Note: the PDK is modified. The flow below ran on IHP SG13G2 with a modified .lib file, in which the cells' delays, pin capacitances and power were randomly rescaled. The results are therefore not those of the original IHP SG13G2. The other PDK files (.lef, .gds, wire RC) are unchanged.

===== config.mk =====
export PLATFORM = ihp-sg13g2
export DESIGN_NAME = hazard_scoreboard
export DESIGN_NICKNAME = d
export VERILOG_FILES = /design/src/rtl/hazard_pkg.sv /design/src/rtl/hazard_scoreboard_load_tracker.sv /design/src/rtl/hazard_scoreboard.sv
export SDC_FILE = /design/constraint.sdc
export NUM_CORES = 1
export LEC_CHECK = 0
export BUFFER_PORTS_ARGS = -buffer_cell sg13g2_buf_4
export CAP_MARGIN = 20
export CORE_AREA = 20 20 83 86
export DETAILED_ROUTE_END_ITERATION = 8
export DIE_AREA = 0 0 103 106
export GPL_ROUTABILITY_DRIVEN = 0
export LIB_FILES = /design/modified/sg13g2_stdcell_typ_1p20V_25C.lib
export PLACE_DENSITY = 0.36
export SYNTH_ARGS = -nofsm -noshare
export SYNTH_HDL_FRONTEND = slang
export SYNTH_SLANG_ARGS = --single-unit

===== constraint.sdc =====
create_clock -name vclk -period 0.8
set_input_delay 0.04 -clock vclk [all_inputs]
set_output_delay 0.04 -clock vclk [all_outputs]
set_load 0.01 [all_outputs]

===== src/rtl/hazard_pkg.sv =====
// -----------------------------------------------------------------------------
// hazard_pkg
// Shared definitions for the load-use hazard unit: default register-specifier
// width, the load-tracker entry layout and the stall-counter width.
// Optional feature macro used by the design: HAZARD_STATS_EN (stall counter).
// -----------------------------------------------------------------------------
package hazard_pkg;

    localparam int REG_ADDR_W_DEFAULT = 5;
    localparam int STALL_COUNT_W      = 32;

    // One in-flight load: dest is only meaningful while valid is set.
    typedef struct packed {
        logic                          valid;
        logic [REG_ADDR_W_DEFAULT-1:0] dest;
    } tracker_entry_t;

endpackage


===== src/rtl/hazard_scoreboard_load_tracker.sv =====
// -----------------------------------------------------------------------------
// load_tracker
// Shift pipeline of in-flight load destinations. Advances on every edge
// because the memory stages never stall. DEPTH may be 0, in which case the
// tracker holds nothing and its outputs are tied low.
// Ports:
//   clk         - pipeline clock, rising edge
//   rst_n       - asynchronous active-low reset, clears every stage valid
//   in_valid    - a trackable load is leaving EX this cycle
//   in_dest     - its destination register
//   stage_valid - per-stage valid bits (bit k = stage k)
//   stage_dest  - per-stage destinations, stage k at [k*ADDR_W +: ADDR_W]
// -----------------------------------------------------------------------------
module load_tracker #(
    parameter int DEPTH  = 0,
    parameter int ADDR_W = 5,
    localparam int DEPTH_V = (DEPTH > 0) ? DEPTH : 1
) (
    input  logic                       clk,
    input  logic                       rst_n,
    input  logic                       in_valid,
    input  logic [ADDR_W-1:0]          in_dest,
    output logic [DEPTH_V-1:0]         stage_valid,
    output logic [DEPTH_V*ADDR_W-1:0]  stage_dest
);

    if (DEPTH == 0) begin : g_empty
        logic unused_inputs;
        assign unused_inputs = ^{clk, rst_n, in_valid, in_dest};
        assign stage_valid   = '0;
        assign stage_dest    = '0;
    end else begin : g_stages
        logic [DEPTH-1:0]             valid_q;
        logic [DEPTH-1:0][ADDR_W-1:0] dest_q;

        // NOTE: sequential state uses non-blocking assignments so every stage
        // samples its predecessor's pre-edge value, giving a true shift.
        always_ff @(posedge clk or negedge rst_n) begin
            if (!rst_n) begin
                valid_q <= '0;
            end else begin
                valid_q[0] <= in_valid;
                for (int k = 1; k < DEPTH; k++) begin
                    valid_q[k] <= valid_q[k-1];
                end
            end
        end

        // NOTE: destinations are qualified by their valid bit, so they carry
        // no reset; only the valids must clear.
        always_ff @(posedge clk) begin
            dest_q[0] <= in_dest;
            for (int k = 1; k < DEPTH; k++) begin
                dest_q[k] <= dest_q[k-1];
            end
        end

        assign stage_valid = valid_q;
        assign stage_dest  = dest_q;
    end

endmodule


===== src/rtl/hazard_scoreboard.sv =====
// -----------------------------------------------------------------------------
// hazard_scoreboard
// Load-use hazard unit between IF/ID and ID/EX. Holds decode stalled until
// every load it depends on (in EX or still in the memory latency window) can be
// forwarded, and lets a branch flush override a stall.
// Optional feature macro: HAZARD_STATS_EN adds the saturating stallCount port.
// Ports:
//   clk, rstN           - clock and asynchronous active-low reset
//   idExValid/MemRead/Rt - instruction in EX: real, is a load, its destination
//   ifIdRs/Rt, ifIdUsesRs/Rt - sources of the decoding instruction
//   flush               - taken branch/jump squashes the IF/ID instruction
//   pcWrite, ifIdWrite  - PC and IF/ID may update
//   bubbleInstruction   - insert a NOP into ID/EX
//   stallCount          - stall cycles, saturating (HAZARD_STATS_EN only)
// -----------------------------------------------------------------------------
module hazard_scoreboard
    import hazard_pkg::*;
#(
    parameter int REG_ADDR_W         = REG_ADDR_W_DEFAULT,
    parameter int LOAD_LATENCY       = 1,
    parameter int ZERO_REG_HARDWIRED = 1
) (
    input  logic                  clk,
    input  logic                  rstN,
    input  logic                  idExValid,
    input  logic                  idExMemRead,
    input  logic [REG_ADDR_W-1:0] idExRt,
    input  logic [REG_ADDR_W-1:0] ifIdRs,
    input  logic [REG_ADDR_W-1:0] ifIdRt,
    input  logic                  ifIdUsesRs,
    input  logic                  ifIdUsesRt,
    input  logic                  flush,
    output logic                  pcWrite,
    output logic                  ifIdWrite,
    output logic                  bubbleInstruction
`ifdef HAZARD_STATS_EN
    ,
    output logic [STALL_COUNT_W-1:0] stallCount
`endif
);

    // EX itself covers the first latency cycle; the tracker covers the rest.
    localparam int TRACK_DEPTH = LOAD_LATENCY - 1;
    localparam int TRACK_W     = (TRACK_DEPTH > 0) ? TRACK_DEPTH : 1;

    logic                         ex_load;
    logic                         ex_track;
    logic [TRACK_W-1:0]           stage_valid;
    logic [TRACK_W*REG_ADDR_W-1:0] stage_dest;
    logic                         rs_hit;
    logic                         rt_hit;
    logic                         hazard;

    assign ex_load  = idExValid & idExMemRead;
    // Loads to the hardwired zero register can never be depended on.
    assign ex_track = ex_load & ((ZERO_REG_HARDWIRED == 0) | (idExRt != '0));

    load_tracker #(
        .DEPTH  (TRACK_DEPTH),
        .ADDR_W (REG_ADDR_W)
    ) u_tracker (
        .clk         (clk),
        .rst_n       (rstN),
        .in_valid    (ex_track),
        .in_dest     (idExRt),
        .stage_valid (stage_valid),
        .stage_dest  (stage_dest)
    );

    if (TRACK_DEPTH == 0) begin : g_no_tracker
        logic unused_stages;
        assign unused_stages = ^{stage_valid, stage_dest};
    end

    // NOTE: every always_comb output gets a default first so no path leaves a
    // signal unassigned, which would infer a latch.
    always_comb begin
        rs_hit = ex_load && (idExRt == ifIdRs);
        rt_hit = ex_load && (idExRt == ifIdRt);
        for (int k = 0; k < TRACK_DEPTH; k++) begin
            if (stage_valid[k] && (stage_dest[k*REG_ADDR_W +: REG_ADDR_W] == ifIdRs)) rs_hit = 1'b1;
            if (stage_valid[k] && (stage_dest[k*REG_ADDR_W +: REG_ADDR_W] == ifIdRt)) rt_hit = 1'b1;
        end
        hazard = (ifIdUsesRs && rs_hit && !((ZERO_REG_HARDWIRED != 0) && (ifIdRs == '0)))
               | (ifIdUsesRt && rt_hit && !((ZERO_REG_HARDWIRED != 0) && (ifIdRt == '0)));
    end

    // Priority: reset, then flush (the squashed instruction cannot stall),
    // then hazard.
    always_comb begin
        pcWrite           = 1'b1;
        ifIdWrite         = 1'b1;
        bubbleInstruction = 1'b0;
        if (!rstN) begin
            pcWrite           = 1'b0;
            ifIdWrite         = 1'b0;
            bubbleInstruction = 1'b1;
        end else if (flush) begin
            bubbleInstruction = 1'b1;
        end else if (hazard) begin
            pcWrite           = 1'b0;
            ifIdWrite         = 1'b0;
            bubbleInstruction = 1'b1;
        end
    end

`ifdef HAZARD_STATS_EN
    logic [STALL_COUNT_W-1:0] stall_cnt;

    always_ff @(posedge clk or negedge rstN) begin
        if (!rstN) begin
            stall_cnt <= '0;
        end else if (hazard && !flush && (stall_cnt != '1)) begin
            stall_cnt <= stall_cnt + STALL_COUNT_W'(1);
        end
    end

    assign stallCount = stall_cnt;
`endif

endmodule

===== ihp-sg13g2_excerpts/config.mk =====
# From ihp-sg13g2/config.mk (excerpt)
# A value set with ?= is a default, which the design's own settings replace.
export DONT_USE_CELLS += \
sg13g2_lgcp_1 \
sg13g2_sighold \
sg13g2_slgcp_1 \
sg13g2_dfrbp_2
export IO_PLACER_V ?= Metal2
export IO_PLACER_H ?= Metal3
export MIN_ROUTING_LAYER    ?= Metal2
export MAX_ROUTING_LAYER    ?= Metal5

===== ihp-sg13g2_excerpts/tech.lef =====
# From ihp-sg13g2/lef/sg13g2_tech.lef (excerpt)
LAYER Metal2
  TYPE ROUTING ;
  DIRECTION VERTICAL ;
  PITCH 0.48 ;
  WIDTH 0.20 ;
END Metal2
LAYER Metal3
  TYPE ROUTING ;
  DIRECTION HORIZONTAL ;
  PITCH 0.42 ;
  WIDTH 0.20 ;
END Metal3
LAYER Metal4
  TYPE ROUTING ;
  DIRECTION VERTICAL ;
  PITCH 0.48 ;
  WIDTH 0.20 ;
END Metal4
LAYER Metal5
  TYPE ROUTING ;
  DIRECTION HORIZONTAL ;
  PITCH 0.42 ;
  WIDTH 0.20 ;
END Metal5
# From ihp-sg13g2/lef/sg13g2_stdcell.lef (excerpt)
SITE CoreSite
  CLASS CORE ;
  SIZE 0.48 BY 3.78 ;
END CoreSite

===== ihp-sg13g2_excerpts/setRC.tcl =====
# From ihp-sg13g2/setRC.tcl (excerpt)
# kohm/um and pF/um, for estimates until the routed wires are extracted.
set_layer_rc -layer Metal2 -resistance 2.53519E-03 -capacitance 1.69121E-04
set_layer_rc -layer Metal3 -resistance 1.54329E-03 -capacitance 1.82832E-04
set_layer_rc -layer Metal4 -resistance 6.31424E-04 -capacitance 1.66454E-04
set_layer_rc -layer Metal5 -resistance 6.84051E-04 -capacitance 8.57431E-05
set_wire_rc -signal -resistance 2.07259E-03 -capacitance 1.73072E-04
set_wire_rc -clock -resistance 2.48603E-03 -capacitance 1.44812E-04

===== ihp-sg13g2_excerpts/modified/cells.lib =====
/* modified .lib (not the original values) */
/* Excerpt of the modified library that the flow read. Cells: for some kinds of gate, the type with
   the most instances after synthesis of the first run. Some cells of the worst setup path after
   layout of the first run are included. Some of that path's arcs have their delay table, with only
   the index points near the path's slews and loads. Of an arc's conditions, only those that set its
   delay on the path are kept. Further tables are examples, with their first few index points only.
   Other cells, attributes and tables are omitted. */
/* /design/modified/sg13g2_stdcell_typ_1p20V_25C.lib (modified) */
library (sg13g2_stdcell_typ_1p20V_25C) {
  delay_model : table_lookup;
  capacitive_load_unit (1,pf);
  leakage_power_unit : "1pW";
  time_unit : "1ns";
  voltage_unit : "1V";
  nom_voltage : 1.2;
  power_lut_template (POWER_7x7ds1) {
    variable_1 : input_transition_time;
    variable_2 : total_output_net_capacitance;
  }
  lu_table_template (TIMING_DELAY_7x7ds1) {
    variable_1 : input_net_transition;
    variable_2 : total_output_net_capacitance;
  }
  cell (sg13g2_a21oi_1) {
    area : 9.072;
    cell_leakage_power : 75.5548;
    pin (Y) {
      direction : "output";
      function : "!((A1*A2)+B1)";
      max_capacitance : 0.3;
      timing () {
        related_pin : "A1";
        timing_sense : negative_unate;
        timing_type : combinational;
        cell_rise (TIMING_DELAY_7x7ds1) {
          index_1 ("0.0186, 0.0966");
          index_2 ("0.001, 0.0234, 0.039");
          values ( \
            "0.0384664, 0.146536, 0.220364", \
            "0.0595712, 0.173153, 0.247328" \
          );
        }
      }
    }
    pin (A1) {
      direction : "input";
      capacitance : 0.00262211;
      rise_capacitance : 0.00259775;
      fall_capacitance : 0.00264647;
    }
    pin (A2) {
      direction : "input";
      capacitance : 0.00265306;
      rise_capacitance : 0.00269336;
      fall_capacitance : 0.00261275;
    }
    pin (B1) {
      direction : "input";
      capacitance : 0.00250411;
      rise_capacitance : 0.00256546;
      fall_capacitance : 0.00244278;
    }
  }
  cell (sg13g2_and3_1) {
    area : 12.7008;
    cell_leakage_power : 73.331;
    pin (X) {
      direction : "output";
      function : "(A*B*C)";
      max_capacitance : 0.3;
      timing () {
        related_pin : "A";
        timing_sense : positive_unate;
        timing_type : combinational;
        cell_rise (TIMING_DELAY_7x7ds1) {
          index_1 ("0.0186, 0.0966, 0.174");
          index_2 ("0.001, 0.0234");
          values ( \
            "0.108779, 0.200265", \
            "0.147257, 0.23936", \
            "0.175267, 0.269227" \
          );
        }
      }
    }
    pin (A) {
      direction : "input";
      capacitance : 0.00225679;
      rise_capacitance : 0.00225045;
      fall_capacitance : 0.00226312;
    }
    pin (B) {
      direction : "input";
      capacitance : 0.00223782;
      rise_capacitance : 0.00227531;
      fall_capacitance : 0.00220034;
    }
    pin (C) {
      direction : "input";
      capacitance : 0.00224501;
      rise_capacitance : 0.00229318;
      fall_capacitance : 0.00219683;
    }
  }
  cell (sg13g2_buf_1) {
    area : 7.2576;
    cell_leakage_power : 95.9758;
    pin (X) {
      direction : "output";
      function : "A";
      max_capacitance : 0.3;
    }
    pin (A) {
      direction : "input";
      capacitance : 0.00160701;
      rise_capacitance : 0.00162784;
      fall_capacitance : 0.00158618;
    }
  }
  cell (sg13g2_buf_4) {
    area : 14.5152;
    pin (X) {
      direction : "output";
      function : "A";
      max_capacitance : 1.2;
      timing () {
        related_pin : "A";
        timing_sense : positive_unate;
        timing_type : combinational;
        cell_rise (TIMING_DELAY_7x7ds1) {
          index_1 ("0.0186, 0.0966, 0.174");
          index_2 ("0.001, 0.0936, 0.156");
          values ( \
            "0.0510211, 0.10546, 0.137156", \
            "0.0810446, 0.136335, 0.167866", \
            "0.10229, 0.15936, 0.19077" \
          );
        }
      }
    }
    pin (A) {
      direction : "input";
      capacitance : 0.00262853;
      rise_capacitance : 0.00274003;
      fall_capacitance : 0.00251703;
    }
  }
  cell (sg13g2_inv_1) {
    area : 5.4432;
    cell_leakage_power : 28.3514;
    pin (Y) {
      direction : "output";
      function : "!(A)";
      max_capacitance : 0.3;
      timing () {
        related_pin : "A";
        timing_sense : negative_unate;
        timing_type : combinational;
        cell_rise (TIMING_DELAY_7x7ds1) {
          index_1 ("0.0186, 0.0966");
          index_2 ("0.001, 0.0234");
          values ( \
            "0.0191252, 0.0789541", \
            "0.0370451, 0.118462" \
          );
        }
      }
    }
    pin (A) {
      direction : "input";
      capacitance : 0.00295347;
      rise_capacitance : 0.00300678;
      fall_capacitance : 0.00290018;
    }
  }
  cell (sg13g2_nand3_1) {
    area : 9.072;
    cell_leakage_power : 54.9264;
    pin (Y) {
      direction : "output";
      function : "!(A*B*C)";
      max_capacitance : 0.3;
    }
    pin (A) {
      direction : "input";
      capacitance : 0.00213103;
      rise_capacitance : 0.00215765;
      fall_capacitance : 0.00210441;
    }
    pin (B) {
      direction : "input";
      capacitance : 0.00222702;
      rise_capacitance : 0.00230503;
      fall_capacitance : 0.00214901;
    }
    pin (C) {
      direction : "input";
      capacitance : 0.00220459;
      rise_capacitance : 0.00229419;
      fall_capacitance : 0.00211499;
    }
  }
  cell (sg13g2_nand4_1) {
    area : 10.8864;
    pin (Y) {
      direction : "output";
      function : "!(A*B*C*D)";
      max_capacitance : 0.3;
      timing () {
        related_pin : "D";
        timing_sense : negative_unate;
        timing_type : combinational;
        cell_fall (TIMING_DELAY_7x7ds1) {
          index_1 ("0.0186, 0.0966, 0.174");
          index_2 ("0.001, 0.0234");
          values ( \
            "0.0995476, 0.313068", \
            "0.130553, 0.347982", \
            "0.1518, 0.376123" \
          );
        }
      }
    }
    pin (A) {
      direction : "input";
      capacitance : 0.00212456;
      rise_capacitance : 0.00214783;
      fall_capacitance : 0.00210129;
    }
    pin (B) {
      direction : "input";
      capacitance : 0.00222765;
      rise_capacitance : 0.00229917;
      fall_capacitance : 0.00215613;
    }
    pin (C) {
      direction : "input";
      capacitance : 0.00224151;
      rise_capacitance : 0.00232243;
      fall_capacitance : 0.00216059;
    }
    pin (D) {
      direction : "input";
      capacitance : 0.00221951;
      rise_capacitance : 0.00230974;
      fall_capacitance : 0.00212929;
    }
  }
  cell (sg13g2_nor3_2) {
    area : 16.3296;
    pin (Y) {
      direction : "output";
      function : "!(A+B+C)";
      max_capacitance : 0.6;
      timing () {
        related_pin : "B";
        timing_sense : negative_unate;
        timing_type : combinational;
        cell_rise (TIMING_DELAY_7x7ds1) {
          index_1 ("0.0186, 0.0966, 0.174");
          index_2 ("0.001, 0.0468");
          values ( \
            "0.0711673, 0.296335", \
            "0.098168, 0.328337", \
            "0.114186, 0.357143" \
          );
        }
      }
    }
    pin (A) {
      direction : "input";
      capacitance : 0.00581729;
      rise_capacitance : 0.00575085;
      fall_capacitance : 0.00588372;
    }
    pin (B) {
      direction : "input";
      capacitance : 0.00580932;
      rise_capacitance : 0.00580765;
      fall_capacitance : 0.00581097;
    }
    pin (C) {
      direction : "input";
      capacitance : 0.00562757;
      rise_capacitance : 0.00580058;
      fall_capacitance : 0.00545455;
    }
  }
  cell (sg13g2_nor4_2) {
    area : 21.7728;
    cell_leakage_power : 131.693;
    pin (Y) {
      direction : "output";
      function : "!(A+B+C+D)";
      max_capacitance : 0.6;
      internal_power () {
        related_pin : "D";
        rise_power (POWER_7x7ds1) {
          index_1 ("0.0186, 0.0966, 0.174");
          index_2 ("0.001, 0.0468");
          values ( \
            "0.0075409, 0.00819882", \
            "0.00721362, 0.00770814", \
            "0.00748623, 0.00756525" \
          );
        }
      }
    }
    pin (A) {
      direction : "input";
      capacitance : 0.00581647;
      rise_capacitance : 0.00574927;
      fall_capacitance : 0.00588365;
    }
    pin (B) {
      direction : "input";
      capacitance : 0.00577433;
      rise_capacitance : 0.00575681;
      fall_capacitance : 0.00579185;
    }
    pin (C) {
      direction : "input";
      capacitance : 0.00572878;
      rise_capacitance : 0.00575715;
      fall_capacitance : 0.00570041;
    }
    pin (D) {
      direction : "input";
      capacitance : 0.00558931;
      rise_capacitance : 0.00577587;
      fall_capacitance : 0.00540275;
    }
  }
  cell (sg13g2_o21ai_1) {
    area : 9.072;
    cell_leakage_power : 91.1808;
    pin (Y) {
      direction : "output";
      function : "!((A1+A2)*B1)";
      max_capacitance : 0.3;
      timing () {
        related_pin : "A1";
        timing_sense : negative_unate;
        timing_type : combinational;
        cell_rise (TIMING_DELAY_7x7ds1) {
          index_1 ("0.0186, 0.0966, 0.174");
          index_2 ("0.001, 0.0234, 0.039");
          values ( \
            "0.0554784, 0.18561, 0.274717", \
            "0.0791391, 0.212507, 0.301848", \
            "0.0945237, 0.235525, 0.325193" \
          );
        }
      }
    }
    pin (A1) {
      direction : "input";
      capacitance : 0.00262981;
      rise_capacitance : 0.00270206;
      fall_capacitance : 0.00255756;
    }
    pin (A2) {
      direction : "input";
      capacitance : 0.00260567;
      rise_capacitance : 0.00275148;
      fall_capacitance : 0.00245985;
    }
    pin (B1) {
      direction : "input";
      capacitance : 0.00250351;
      rise_capacitance : 0.0025737;
      fall_capacitance : 0.00243332;
    }
  }
  cell (sg13g2_or3_1) {
    area : 12.7008;
    cell_leakage_power : 75.5923;
    pin (X) {
      direction : "output";
      function : "(A+B+C)";
      max_capacitance : 0.3;
      timing () {
        related_pin : "B";
        timing_sense : positive_unate;
        timing_type : combinational;
        cell_rise (TIMING_DELAY_7x7ds1) {
          index_1 ("0.0966, 0.174");
          index_2 ("0.001, 0.0234");
          values ( \
            "0.112946, 0.188363", \
            "0.141709, 0.218559" \
          );
        }
      }
      internal_power () {
        related_pin : "C";
        rise_power (POWER_7x7ds1) {
          index_1 ("0.0186, 0.0966, 0.174");
          index_2 ("0.001, 0.0234, 0.039");
          values ( \
            "0.00737133, 0.0079612, 0.00794478", \
            "0.00700965, 0.00744921, 0.00758124", \
            "0.00691982, 0.00721037, 0.0073008" \
          );
        }
      }
    }
    pin (A) {
      direction : "input";
      capacitance : 0.0018419;
      rise_capacitance : 0.00184942;
      fall_capacitance : 0.0018344;
    }
    pin (B) {
      direction : "input";
      capacitance : 0.00179462;
      rise_capacitance : 0.00182071;
      fall_capacitance : 0.00176852;
    }
    pin (C) {
      direction : "input";
      capacitance : 0.00170619;
      rise_capacitance : 0.00177457;
      fall_capacitance : 0.00163781;
    }
  }
  cell (sg13g2_xnor2_1) {
    area : 14.5152;
    cell_leakage_power : 103.227;
    pin (Y) {
      direction : "output";
      function : "!(A^B)";
      max_capacitance : 0.3;
      timing () {
        related_pin : "A";
        timing_sense : positive_unate;
        timing_type : combinational;
        when : "B";
        cell_rise (TIMING_DELAY_7x7ds1) {
          index_1 ("0.0186, 0.0966");
          index_2 ("0.001, 0.0234, 0.039");
          values ( \
            "0.0576106, 0.111313, 0.145488", \
            "0.0820889, 0.13657, 0.170913" \
          );
        }
      }
      internal_power () {
        related_pin : "B";
        rise_power (POWER_7x7ds1) {
          index_1 ("0.0186, 0.0966, 0.174");
          index_2 ("0.001, 0.0234");
          values ( \
            "0.00636373, 0.00633728", \
            "0.00609398, 0.0062201", \
            "0.00609844, 0.00623125" \
          );
        }
      }
    }
    pin (A) {
      direction : "input";
      capacitance : 0.0053407;
      rise_capacitance : 0.00537223;
      fall_capacitance : 0.00530917;
    }
    pin (B) {
      direction : "input";
      capacitance : 0.00483389;
      rise_capacitance : 0.00485413;
      fall_capacitance : 0.00481366;
    }
  }
}

(results with the modified .lib)
## The excerpt's cells in the synthesized netlist of the first run

Cells by type:

| cell type | number | area of all instances (µm²) |
|---|---|---|
| xnor2_1 | 8 | 116.1 |
| or3_1 | 2 | 25.4 |
| a21oi_1 | 2 | 18.1 |
| nand3_1 | 2 | 18.1 |
| nor4_2 | 1 | 21.8 |
| nor3_2 | 1 | 16.3 |
| and3_1 | 1 | 12.7 |
| nand4_1 | 1 | 10.9 |
| o21ai_1 | 1 | 9.1 |
| buf_1 | 1 | 7.3 |
| inv_1 | 1 | 5.4 |
| types not in the excerpt (6) | 6 | 68.9 |
| all cells | 27 | 330.2 |

## Slew, load and delay along the final worst setup path of the first run

With extracted wires. A load is pins plus wire; the timer also models wire resistance, so a delay can differ from the table's value at that load.

| start of the path | value |
|---|---|
| path kind | input -> output |
| arrival at the input port | 0.0400 ns |

Arcs:

| cell type | timing arc | transitions | input wire delay (ns) | slew at the input (ns) | output load (pF) | cell delay (ns) |
|---|---|---|---|---|---|---|
| buf_4 | A to X | rise to rise | 0.0000 | 0.0001 | 0.0246 | 0.0576 |
| xnor2_1 | A to Y | rise to rise | 0.0004 | 0.0284 | 0.0037 | 0.0671 |
| nand4_1 | D to Y | rise to fall | 0.0000 | 0.0475 | 0.0069 | 0.1679 |
| nor3_2 | B to Y | fall to rise | 0.0000 | 0.1314 | 0.0070 | 0.1365 |
| or3_1 | B to X | rise to rise | 0.0001 | 0.0990 | 0.0043 | 0.1250 |
| buf_4 | A to X | rise to rise | 0.0000 | 0.0350 | 0.0153 | 0.0657 |

| at the end point | value |
|---|---|
| arrival | 0.6606 ns |
| required time | 0.7600 ns |
| setup slack | 0.0994 ns |

(results with the modified .lib)
==> results of run 1 <==
per-layer routing:
metal | up-vias | part of all wire (%) | global-route usage, %
Metal5 | - | 0 | 0
Metal4 | 0 | 0 | 0
Metal3 | 0 | 61 | 3.75
Metal2 | 100 | 39 | 3.26
Metal1 | 144 | - | -
Yosys cell counts, drive strengths merged:
cell type / number
and2: 1
a221oi: 1
nor3: 1
inv: 1
nand2: 1
nor2: 1
nand4: 1
a21oi: 3
or3: 2
and3: 1
o21ai: 1
buf: 1
nand3: 2
xnor2: 8
or4: 1
nor4: 1
power by group through the flow:
stage                     logic, mW  registers (mW)  clock network [mW]
after global routing          0.148               0                   0
after CTS                     0.139               0                   0
after detailed placement      0.138               0                   0
after global placement        0.138               0                   0
after floorplan              0.0384               0                   0
worst max path at each step:
stage / from / end / slack, ps / cells past startpoint
floorplan: ifIdRs[3] / pcWrite / 190 / 5
global placement: idExRt[4] / bubbleInstruction / 90 / 6
detailed placement: idExRt[4] / bubbleInstruction / 90 / 6
CTS: idExRt[4] / bubbleInstruction / 90 / 6
global route: idExRt[4] / bubbleInstruction / 20 / 6
finish: idExRt[4] / bubbleInstruction / 100 / 6
cell families after synthesis:
logic type,after synthesis,share of synthesized area (%)
compound gates,5,17.0
xor+xnor,8,35.2
buf+inv,2,3.85
simple gates,12,44.0
worst max-delay path, delay by kind of cell:
kind	cells	cell delay, ps
XOR/XNOR	1	70
buffers and inverters	2	130
AND/OR/NAND/NOR	3	430
final cells by class:
cell class	count	area (sq um)	area share (%)
timing repair buffer	24	348	51.9
multi-input combinational	25	318	47.3
inverter	1	5.44	0.811
==> Implementation_results.wiki, run 1 <==
{| class="wikitable"
! Metric !! Value
|-
| Transition time of the tightest slew-check pin || between 100 and 150 ps
|-
| Max frequency || about 1.4 GHz
|-
| Power spent charging and discharging nets || 0.0396 mW
|-
| Number of cells on the worst hold path || 4
|-
| Total wirelength of the detailed-routed design || 1.39 mm
|-
| Sum of overflow across all layers after global routing || 0
|-
| Antenna violations before repair || 0
|-
| Number of max-slew violations in the final report || 0
|-
| Run status || finished, final reports clean
|-
| Starting density of the core || ~9%
|-
| Number of buffers inserted by post-CTS setup repair || 0
|-
| Number of buffers inserted by port buffering || 24
|-
| Count of placed standard cells in the final layout, fillers left out || 50
|-
| Min setup slack post-route || 99.4 ps
|-
| Capturing element type of the critical path || primary output
|-
| Element type at the critical path start || input pin
|-
| Unrepaired setup endpoints after global routing || false
|-
| Layout clock buffers || 0
|-
| Metal4 Routed Length || 0 microns
|-
| P_leak || 149 nW
|-
| Fraction of final layout cells sized beyond drive strength 1 || 56.0%
|-
| Total Metal3 wirelength after detailed routing || 855 microns
|-
| Total placed instance area || 671 sq um
|-
| Via/cell ratio || 4.88
|-
| Pwr dens || 204 nW/um^2
|-
| Crit Path Class || in -> out
|-
| Width of the die || 103 microns
|-
| Proportion of power drawn by flip-flops and latches || 0%
|-
| Most area-hungry cell type in the Yosys netlist || xnor2_1
|-
| Slowest cell on the critical path || nand4_1
|-
| Maximum capacitance violations || 0
|-
| Setup TNS || 0 ps
|-
| Yosys top cell area share || roughly a third
|-
| Gate Count Post-Synth || 27
|-
| Average instance area after synthesis || 12.2 sq um
|-
| Portion of total power attributed to combinational logic || 99.9%
|-
| Leading power group || combinational cells
|-
| Remaining DRCs || 0
|-
| Comb. pwr || 0.137 mW
|-
| Total power after layout || around 0.14 mW
|-
| Flip-flop and latch count || 0
|-
| FILL cells || 279
|-
| Most used cells in the layout excluding fill and tap cells || buf_4 (24), xnor2_1 (8), nand3_1 (2), a21oi_1 (2), or3_1 (2)
|-
| Number of cell rows || 16
|-
| Period Utilization, post-route || between 80% and 90%
|-
| Post-detailed-route count of antenna-violating nets || 0
|-
| Number of max-fanout violations in the final report || 0
|-
| Critical-path cell list || buf_4 -> xnor2_1 -> nand4_1 -> nor3_2 -> or3_1 -> buf_4
|-
| Switch share || 28.9%
|-
| Max-Slew Margin vs Limit || a little over nine tenths
|-
| Average wire per cell in the routed design || approximately 28 microns
|-
| Internal power of the cells || 0.0974 mW
|-
| Critical Path AT || 660 ps
|-
| Layout Utilization || between 15 and 20%
|-
| Via count of the first global-routing pass || between 300 and 400
|-
| Maximum number of pins on one net before global-route repair || 5
|-
| Number of detailed-route iterations in the first pass || 3
|-
| Largest cells by area after synthesis || xnor2_1 (35%), or3_1 (7.7%), nor4_2 (6.6%), a21oi_1 (5.5%), nand3_1 (5.5%)
|-
| Number of warnings reported in the yosys synthesis log || 0
|-
| Total placed cells including tap cells || 50
|-
| All-Layer GR Usage || about 1.8%
|-
| Number of well taps || 0
|-
| Endpoint of the worst hold path || ifIdWrite
|-
| Count of routing violations after the opening detailed-route iteration || 13
|-
| Worst Hold Margin || 269 ps
|-
| Area used by sequential logic in the layout || 0 sq um
|-
| Post-synthesis cell type count || 17
|-
| I/O pin cnt || 25
|-
| Final setup violation count || 0
|-
| Maximum VDD drop || 0.000801 V
|-
| Chip Height || 106 microns
|-
| Core Footprint || roughly 3800 sq um
|-
| Slowest cell delay on critical path || 170 ps
|-
| Leading cell type in the layout, fill and taps excluded || buf_4
|-
| First-pass GRT wire length || 2.10 mm
|-
| Post-Place Worst Slack || around 90 ps
|-
| Power attributed to sequential cells || 0 mW
|-
| Final hold violation count || 0
|-
| Required @ worst endpoint || 760 ps
|-
| Hold Crit Class || in -> out
|-
| Design area || 671 sq um
|-
| Post-CTS Hold Buffers || 0
|-
| Hold Path Origin || rstN
|-
| Syn-to-layout area delta || 103%
|-
| Routed Metal2 length || 538 microns
|-
| Number of nets in the synthesized netlist || 49
|-
| Netlist area before placement || between 300 and 400 sq um
|-
| Post-layout minimum cycle time || 701 ps
|-
| Crit-path max FO || 3
|-
| Via Count || 244
|-
| Area of the die || 10900 sq um
|-
| Post-layout nets || 74
|-
| Most repeated library cell on the critical path || buf_4
|-
| Post_cts resized || 0
|-
| Ant. Diodes || 0
|-
| Share of the yosys chip area belonging to registers || 0%
|}
No activity file was read; power rests on OpenSTA's default activity.
==> run 2, diff against run 1 <==
--- a/config.mk
+++ b/config.mk
@@ -5,6 +5,7 @@
 export SDC_FILE = /design/constraint.sdc
 export NUM_CORES = 1
 export LEC_CHECK = 0
+export ABC_AREA = 1
 export BUFFER_PORTS_ARGS = -buffer_cell sg13g2_buf_4
 export CAP_MARGIN = 20
 export CORE_AREA = 20 20 83 86
@@ -12,7 +13,8 @@
 export DIE_AREA = 0 0 103 106
 export GPL_ROUTABILITY_DRIVEN = 0
 export LIB_FILES = /design/modified/sg13g2_stdcell_typ_1p20V_25C.lib
-export PLACE_DENSITY = 0.36
+export MAX_ROUTING_LAYER = Metal4
+export PLACE_DENSITY = 0.4
 export SYNTH_ARGS = -nofsm -noshare
 export SYNTH_HDL_FRONTEND = slang
 export SYNTH_SLANG_ARGS = --single-unit
(results with the modified .lib)
==> Implementation_results.wiki, run 2 <==
{| class="wikitable"
! Metric !! Value
|-
| Remaining DRCs || 0 (unchanged)
|-
| HPWL after detailed placement || 1.44 mm
|-
| Largest cells by area after synthesis || inv_1 (13%), nor2_1 (11%), xnor2_1 (11%), nand2_2 (11%), nand2_1 (8.5%)
|-
| Number of well taps || 0 (unchanged)
|-
| Element type at the critical path start || input pin
|-
| Post_cts resized || 0 (unchanged)
|-
| Final hold violation count || 0 (unchanged)
|-
| Power attributed to sequential cells || 0 mW
|-
| Power spent charging and discharging nets || 0.0540 mW (+36%)
|-
| Yosys top cell area share || 12.8% (-22 points)
|-
| Maximum number of pins on one net before global-route repair || 6 (+1)
|-
| P_leak || 139 nW (-6.9%)
|-
| Count of routing violations after the opening detailed-route iteration || 2 (-11)
|-
| Worst Hold Margin || 258 ps (-11.2 ps)
|-
| Launching element of the worst setup path || idExMemRead
|-
| Via count of the first global-routing pass || 446 (+39%)
|-
| Leading cell type in the layout, fill and taps excluded || buf_4
|-
| Post-CTS Hold Buffers || 0 (unchanged)
|-
| Unrepaired setup endpoints after global routing || false
|-
| Number of cells on the worst hold path || 4 (unchanged)
|-
| All-Layer GR Usage || 2.94% (+1.2 points)
|-
| Number of buffers inserted by port buffering || 24 (unchanged)
|-
| Transition time of the tightest slew-check pin || 119 ps (-12.1 ps)
|-
| Required @ worst endpoint || 760 ps (about the same)
|-
| Gate Count Post-Synth || 57 (+110%)
|-
| Max-Slew Margin vs Limit || 95.2% (+0.48 points)
|-
| Average wire per cell in the routed design || 19.3 microns (-31%)
|-
| Internal power of the cells || 0.101 mW (+4.0%)
|-
| Core Footprint || 3770 sq um (unchanged)
|-
| Slowest cell delay on critical path || 120 ps (-50 ps)
|-
| Layout clock buffers || 0 (unchanged)
|-
| Maximum capacitance violations || 0 (unchanged)
|-
| Area used by sequential logic in the layout || 0 sq um (unchanged)
|-
| Maximum VDD drop || 0.000671 V (-16%)
|-
| Leading cell types by count after synthesis || inv_1 (12), nor2_1 (8), nand2_1 (6)
|-
| Number of warnings reported in the yosys synthesis log || 0 (unchanged)
|-
| Ant. Diodes || 0 (unchanged)
|-
| Netlist area before placement || 510 sq um (+54%)
|-
| Max frequency || 1.48 GHz (+4.0%)
|-
| Critical-path cell list || buf_4 -> nand2_2 -> a21oi_2 -> nand2_2 -> nor2_2 -> nand3_1 -> inv_1 -> o21ai_1 -> buf_4
|-
| Most used standard cell by instance count after synthesis || inv_1
|-
| Period Utilization, post-route || 84.2% (-3.4 points)
|-
| First-pass GRT wire length || 2.61 mm (+24%)
|-
| Crit Path Class || in -> out
|-
| Run status || finished, final reports clean
|-
| Slowest cell on the critical path || nand3_1
|-
| Pwr dens || 183 nW/um^2 (-11%)
|-
| Post-detailed-route count of antenna-violating nets || 0 (unchanged)
|-
| Largest delay share family, worst path || simple AND/OR/NAND/NOR gates
|-
| Number of stages on the worst setup path || 9 (+3)
|-
| Layout Utilization || 22.5% (+4.8 points)
|-
| Fraction of final layout cells sized beyond drive strength 1 || 40.0% (-16 points)
|-
| Number of buffers inserted by post-CTS setup repair || 0 (unchanged)
|-
| Portion of total power attributed to combinational logic || 99.9% (about the same)
|-
| Number of max-fanout violations in the final report || 0 (unchanged)
|-
| Most used cells in the layout excluding fill and tap cells || buf_4 (24), inv_1 (12), nor2_1 (8), nand2_1 (6), nand2_2 (5)
|-
| Via Count || 367 (+50%)
|-
| Via/cell ratio || 4.59 (-6.0%)
|-
| Comb. pwr || 0.155 mW (+13%)
|-
| Syn-to-layout area delta || 66.9%
|-
| Flip-flop and latch count || 0 (unchanged)
|-
| Average instance area after synthesis || 8.94 sq um (-27%)
|-
| Crit-path max FO || 2 (-1)
|-
| Total wirelength of the detailed-routed design || 1.54 mm (+11%)
|-
| Buf/Inv on CP || 3 (+1)
|-
| Leading power group || combinational cells
|-
| I/O pin cnt || 25 (unchanged)
|-
| Critical Path AT || 630 ps (-30 ps)
|-
| Most area-hungry cell type in the Yosys netlist || inv_1
|-
| Antenna violations before repair || 0 (unchanged)
|-
| Width of the die || 103 microns (unchanged)
|-
| Share of the yosys chip area belonging to registers || 0% (unchanged)
|-
| Starting density of the core || 13.5% (+4.8 points)
|-
| Number of detailed-route iterations in the first pass || 2 (-1)
|-
| Number of cell rows || 16 (unchanged)
|-
| Sum of overflow across all layers after global routing || 0 (unchanged)
|-
| Capturing element type of the critical path || primary output
|-
| Final setup violation count || 0 (unchanged)
|-
| Chip Height || 106 microns (unchanged)
|-
| Setup TNS || 0 ps (unchanged)
|-
| Post-layout nets || 104 (+41%)
|-
| Post-layout minimum cycle time || 673 ps (-27.1 ps)
|-
| Number of nets in the synthesized netlist || 79 (+61%)
|-
| Switch share || 34.8% (+5.9 points)
|-
| Area of the die || 10900 sq um (unchanged)
|-
| Hold Path Origin || flush
|-
| Post-synthesis cell type count || 17 (unchanged)
|-
| Number of max-slew violations in the final report || 0 (unchanged)
|-
| Hold Crit Class || in -> out
|-
| Proportion of power drawn by flip-flops and latches || 0% (unchanged)
|}
## run 2: stage by stage
| step | instance area, sq um | power [mW] | worst slack, ps | instances |
|---|---|---|---|---|
| final | 851 | 0.155 | 127 | 80 |
| after global routing | 851 | 0.172 | 15.8 | 80 |
| after CTS | 851 | 0.157 | 112 | 80 |
| after detailed placement | 851 | 0.156 | 115 | 80 |
| after global placement | 851 | 0.156 | 128 | 80 |
| after floorplan | 510 | 0.0522 | 232 | 57 |
## run 2: worst paths after layout
check	end
min	bubbleInstruction
max	ifIdWrite
## run 2: cells by family (layout without fill, tap and decap cells)
group | Yosys count | after routing | synth area share, %
buf+inv | 14 | 37 | 16.4
compound gates | 10 | 10 | 20.3
xor+xnor | 7 | 7 | 19.9
simple gates | 26 | 26 | 43.4
## run 2: power groups by stage
stage	registers (mW)	clock network [mW]	logic, mW
after global placement	0	0	0.156
after detailed placement	0	0	0.156
after global routing	0	0	0.172
after floorplan	0	0	0.0522
after CTS	0	0	0.157
## run 2: final cells by class
type               instances  area (sq um)
multi-input cells         43           426
repair buffers            24           348
fillers                  285          2920
inverters                 13          76.2
## run 2: layer usage
metal / routed length (microns) / vias up / track usage (%)
Metal1: - / 220 / -
Metal2: 647 / 147 / 4.32
Metal3: 894 / 0 / 4.05
Metal4: 0 / 0 / 0
Metal5: 0 / - / -
==> run 3, diff against run 2 <==
--- a/config.mk
+++ b/config.mk
@@ -5,7 +5,7 @@
 export SDC_FILE = /design/constraint.sdc
 export NUM_CORES = 1
 export LEC_CHECK = 0
-export ABC_AREA = 1
+export ABC_AREA = 0
 export BUFFER_PORTS_ARGS = -buffer_cell sg13g2_buf_4
 export CAP_MARGIN = 20
 export CORE_AREA = 20 20 83 86
@@ -14,7 +14,7 @@
 export GPL_ROUTABILITY_DRIVEN = 0
 export LIB_FILES = /design/modified/sg13g2_stdcell_typ_1p20V_25C.lib
 export MAX_ROUTING_LAYER = Metal4
-export PLACE_DENSITY = 0.4
+export PLACE_DENSITY = 0.36
 export SYNTH_ARGS = -nofsm -noshare
 export SYNTH_HDL_FRONTEND = slang
 export SYNTH_SLANG_ARGS = --single-unit
(results with the modified .lib)
==> Implementation_results.wiki, run 3 (synthesized netlist as in run 1, its figures left out) <==
{| class="wikitable"
! Metric !! Value
|-
| Number of max-fanout violations in the final report || 0 (unchanged)
|-
| Element type at the critical path start || input pin
|-
| Hold Path Origin || rstN
|-
| Post-layout minimum cycle time || 704 ps (+30.4 ps)
|-
| Via Count || 245 (-33%)
|-
| Critical Path AT || 660 ps (+30 ps)
|-
| Number of max-slew violations in the final report || 0 (unchanged)
|-
| Width of the die || 103 microns (unchanged)
|-
| Maximum number of pins on one net before global-route repair || 5 (-1)
|-
| Fraction of final layout cells sized beyond drive strength 1 || 56.0% (+16 points)
|-
| Switch share || 28.9% (-5.9 points)
|-
| Post_cts resized || 0 (unchanged)
|-
| Chip Height || 106 microns (unchanged)
|-
| Metal4 Routed Length || 0 microns (unchanged)
|-
| Syn-to-layout area delta || 103%
|-
| Crit-path max FO || 3 (+1)
|-
| I/O pin cnt || 25 (unchanged)
|-
| Leading power group || combinational cells
|-
| Post-detailed-route count of antenna-violating nets || 0 (unchanged)
|-
| Number of buffers inserted by port buffering || 24 (unchanged)
|-
| Crit Path Class || in -> out
|-
| Max frequency || 1.42 GHz (-4.3%)
|-
| All-Layer GR Usage || 2.50% (-0.43 points)
|-
| Number of cells on the worst hold path || 4 (unchanged)
|-
| P_leak || 149 nW (+7.4%)
|-
| Proportion of power drawn by flip-flops and latches || 0% (unchanged)
|-
| Portion of total power attributed to combinational logic || 99.9% (about the same)
|-
| Maximum capacitance violations || 0 (unchanged)
|-
| Count of routing violations after the opening detailed-route iteration || 14 (+12)
|-
| Maximum VDD drop || 0.000801 V (+19%)
|-
| Count of placed standard cells in the final layout, fillers left out || 50 (-38%)
|-
| Most used cells in the layout excluding fill and tap cells || buf_4 (24), xnor2_1 (8), nand3_1 (2), a21oi_1 (2), or3_1 (2)
|-
| Layout clock buffers || 0 (unchanged)
|-
| Final hold violation count || 0 (unchanged)
|-
| Internal power of the cells || 0.0974 mW (-3.9%)
|-
| Number of detailed-route iterations in the first pass || 3 (+1)
|-
| Hold Crit Class || in -> out
|-
| Endpoint of the worst hold path || ifIdWrite
|-
| First-pass GRT wire length || 2.10 mm (-19%)
|-
| Flip-flop and latch count || 0 (unchanged)
|-
| Sum of overflow across all layers after global routing || 0 (unchanged)
|-
| Power spent charging and discharging nets || 0.0396 mW (-27%)
|-
| Period Utilization, post-route || 88.0% (+3.8 points)
|-
| Post-layout nets || 74 (-29%)
|-
| Total Metal3 wirelength after detailed routing || 858 microns (-4.0%)
|-
| Antenna violations before repair || 0 (unchanged)
|-
| Leading cell type in the layout, fill and taps excluded || buf_4
|-
| Required @ worst endpoint || 760 ps (about the same)
|-
| Area used by sequential logic in the layout || 0 sq um (unchanged)
|-
| Pwr dens || 204 nW/um^2 (+12%)
|-
| Setup TNS || 0 ps (unchanged)
|-
| Total placed cells including tap cells || 50 (-38%)
|-
| Remaining DRCs || 0 (unchanged)
|-
| Max-Slew Margin vs Limit || 94.8% (-0.48 points)
|-
| Routed Metal2 length || 531 microns (-18%)
|-
| Area of the die || 10900 sq um (unchanged)
|-
| Power attributed to sequential cells || 0 mW
|-
| Capturing element type of the critical path || primary output
|-
| Number of buffers inserted by post-CTS setup repair || 0 (unchanged)
|-
| Post-CTS Hold Buffers || 0 (unchanged)
|-
| Ant. Diodes || 0 (unchanged)
|-
| Transition time of the tightest slew-check pin || 131 ps (+12.1 ps)
|-
| Via count of the first global-routing pass || 327 (-27%)
|-
| Final setup violation count || 0 (unchanged)
|-
| Via/cell ratio || 4.90 (+6.8%)
|-
| Run status || finished, final reports clean
|-
| Core Footprint || 3770 sq um (unchanged)
|-
| Number of cell rows || 16 (unchanged)
|-
| Starting density of the core || 8.75% (-4.8 points)
|-
| Number of well taps || 0 (unchanged)
|-
| Unrepaired setup endpoints after global routing || false
|-
| Comb. pwr || 0.137 mW (-12%)
|-
| Total wirelength of the detailed-routed design || 1.39 mm (-9.9%)
|-
| Average wire per cell in the routed design || 27.8 microns (+44%)
|}
-- run 3: metal layers --
metal | global-route usage (%) | part of all wire, % | up-vias
Metal1 | - | - | 144
Metal3 | 3.75 | 62 | 0
Metal2 | 3.26 | 38 | 101
Metal4 | 0 | 0 | 0
Metal5 | - | 0 | -
-- run 3: area by class of cell --
class | instances | area [sq um]
timing repair buffer | 24 | 348
multi-input combinational | 25 | 318
fill | 279 | 3100
inverter | 1 | 5.44
-- run 3: per-stage QoR --
| stage | hold WS, ps | instance area [sq um] | utilization (%) | total power, mW | worst slack [ps] |
|---|---|---|---|---|---|
| detailed placement | 271 | 671 | 17.8 | 0.138 | 91.0 |
| finish | 269 | 671 | 17.8 | 0.137 | 96.2 |
| floorplan | 169 | 330 | - | 0.0384 | 195 |
| CTS | 273 | 671 | 17.8 | 0.139 | 89.0 |
| global route | 293 | 671 | 17.8 | 0.148 | 22.6 |
| global placement | 267 | 671 | 17.8 | 0.138 | 87.6 |
-- run 3: how the worst max path moves through the flow --
stage | from | cells after the start | endpoint | slack, ps
floorplan | ifIdRs[3] | 5 | pcWrite | 190
global placement | idExRt[4] | 6 | bubbleInstruction | 90
detailed placement | idExRt[4] | 6 | bubbleInstruction | 90
CTS | idExRt[4] | 6 | bubbleInstruction | 90
global route | idExRt[4] | 6 | bubbleInstruction | 20
finish | idExRt[4] | 6 | bubbleInstruction | 100
-- run 3: power by group through the flow --
stage	Combinational [mW]	Clock [mW]	Sequential, mW
after global routing	0.148	0	0
after floorplan	0.0384	0	0
after CTS	0.139	0	0
after global placement	0.138	0	0
after detailed placement	0.138	0	0
-- run 3: worst max-delay path, stage by stage --
cell and delay [ps]:
buf_4 60, xnor2_1 70, nand4_1 170, nor3_2 140, or3_1 130, buf_4 70
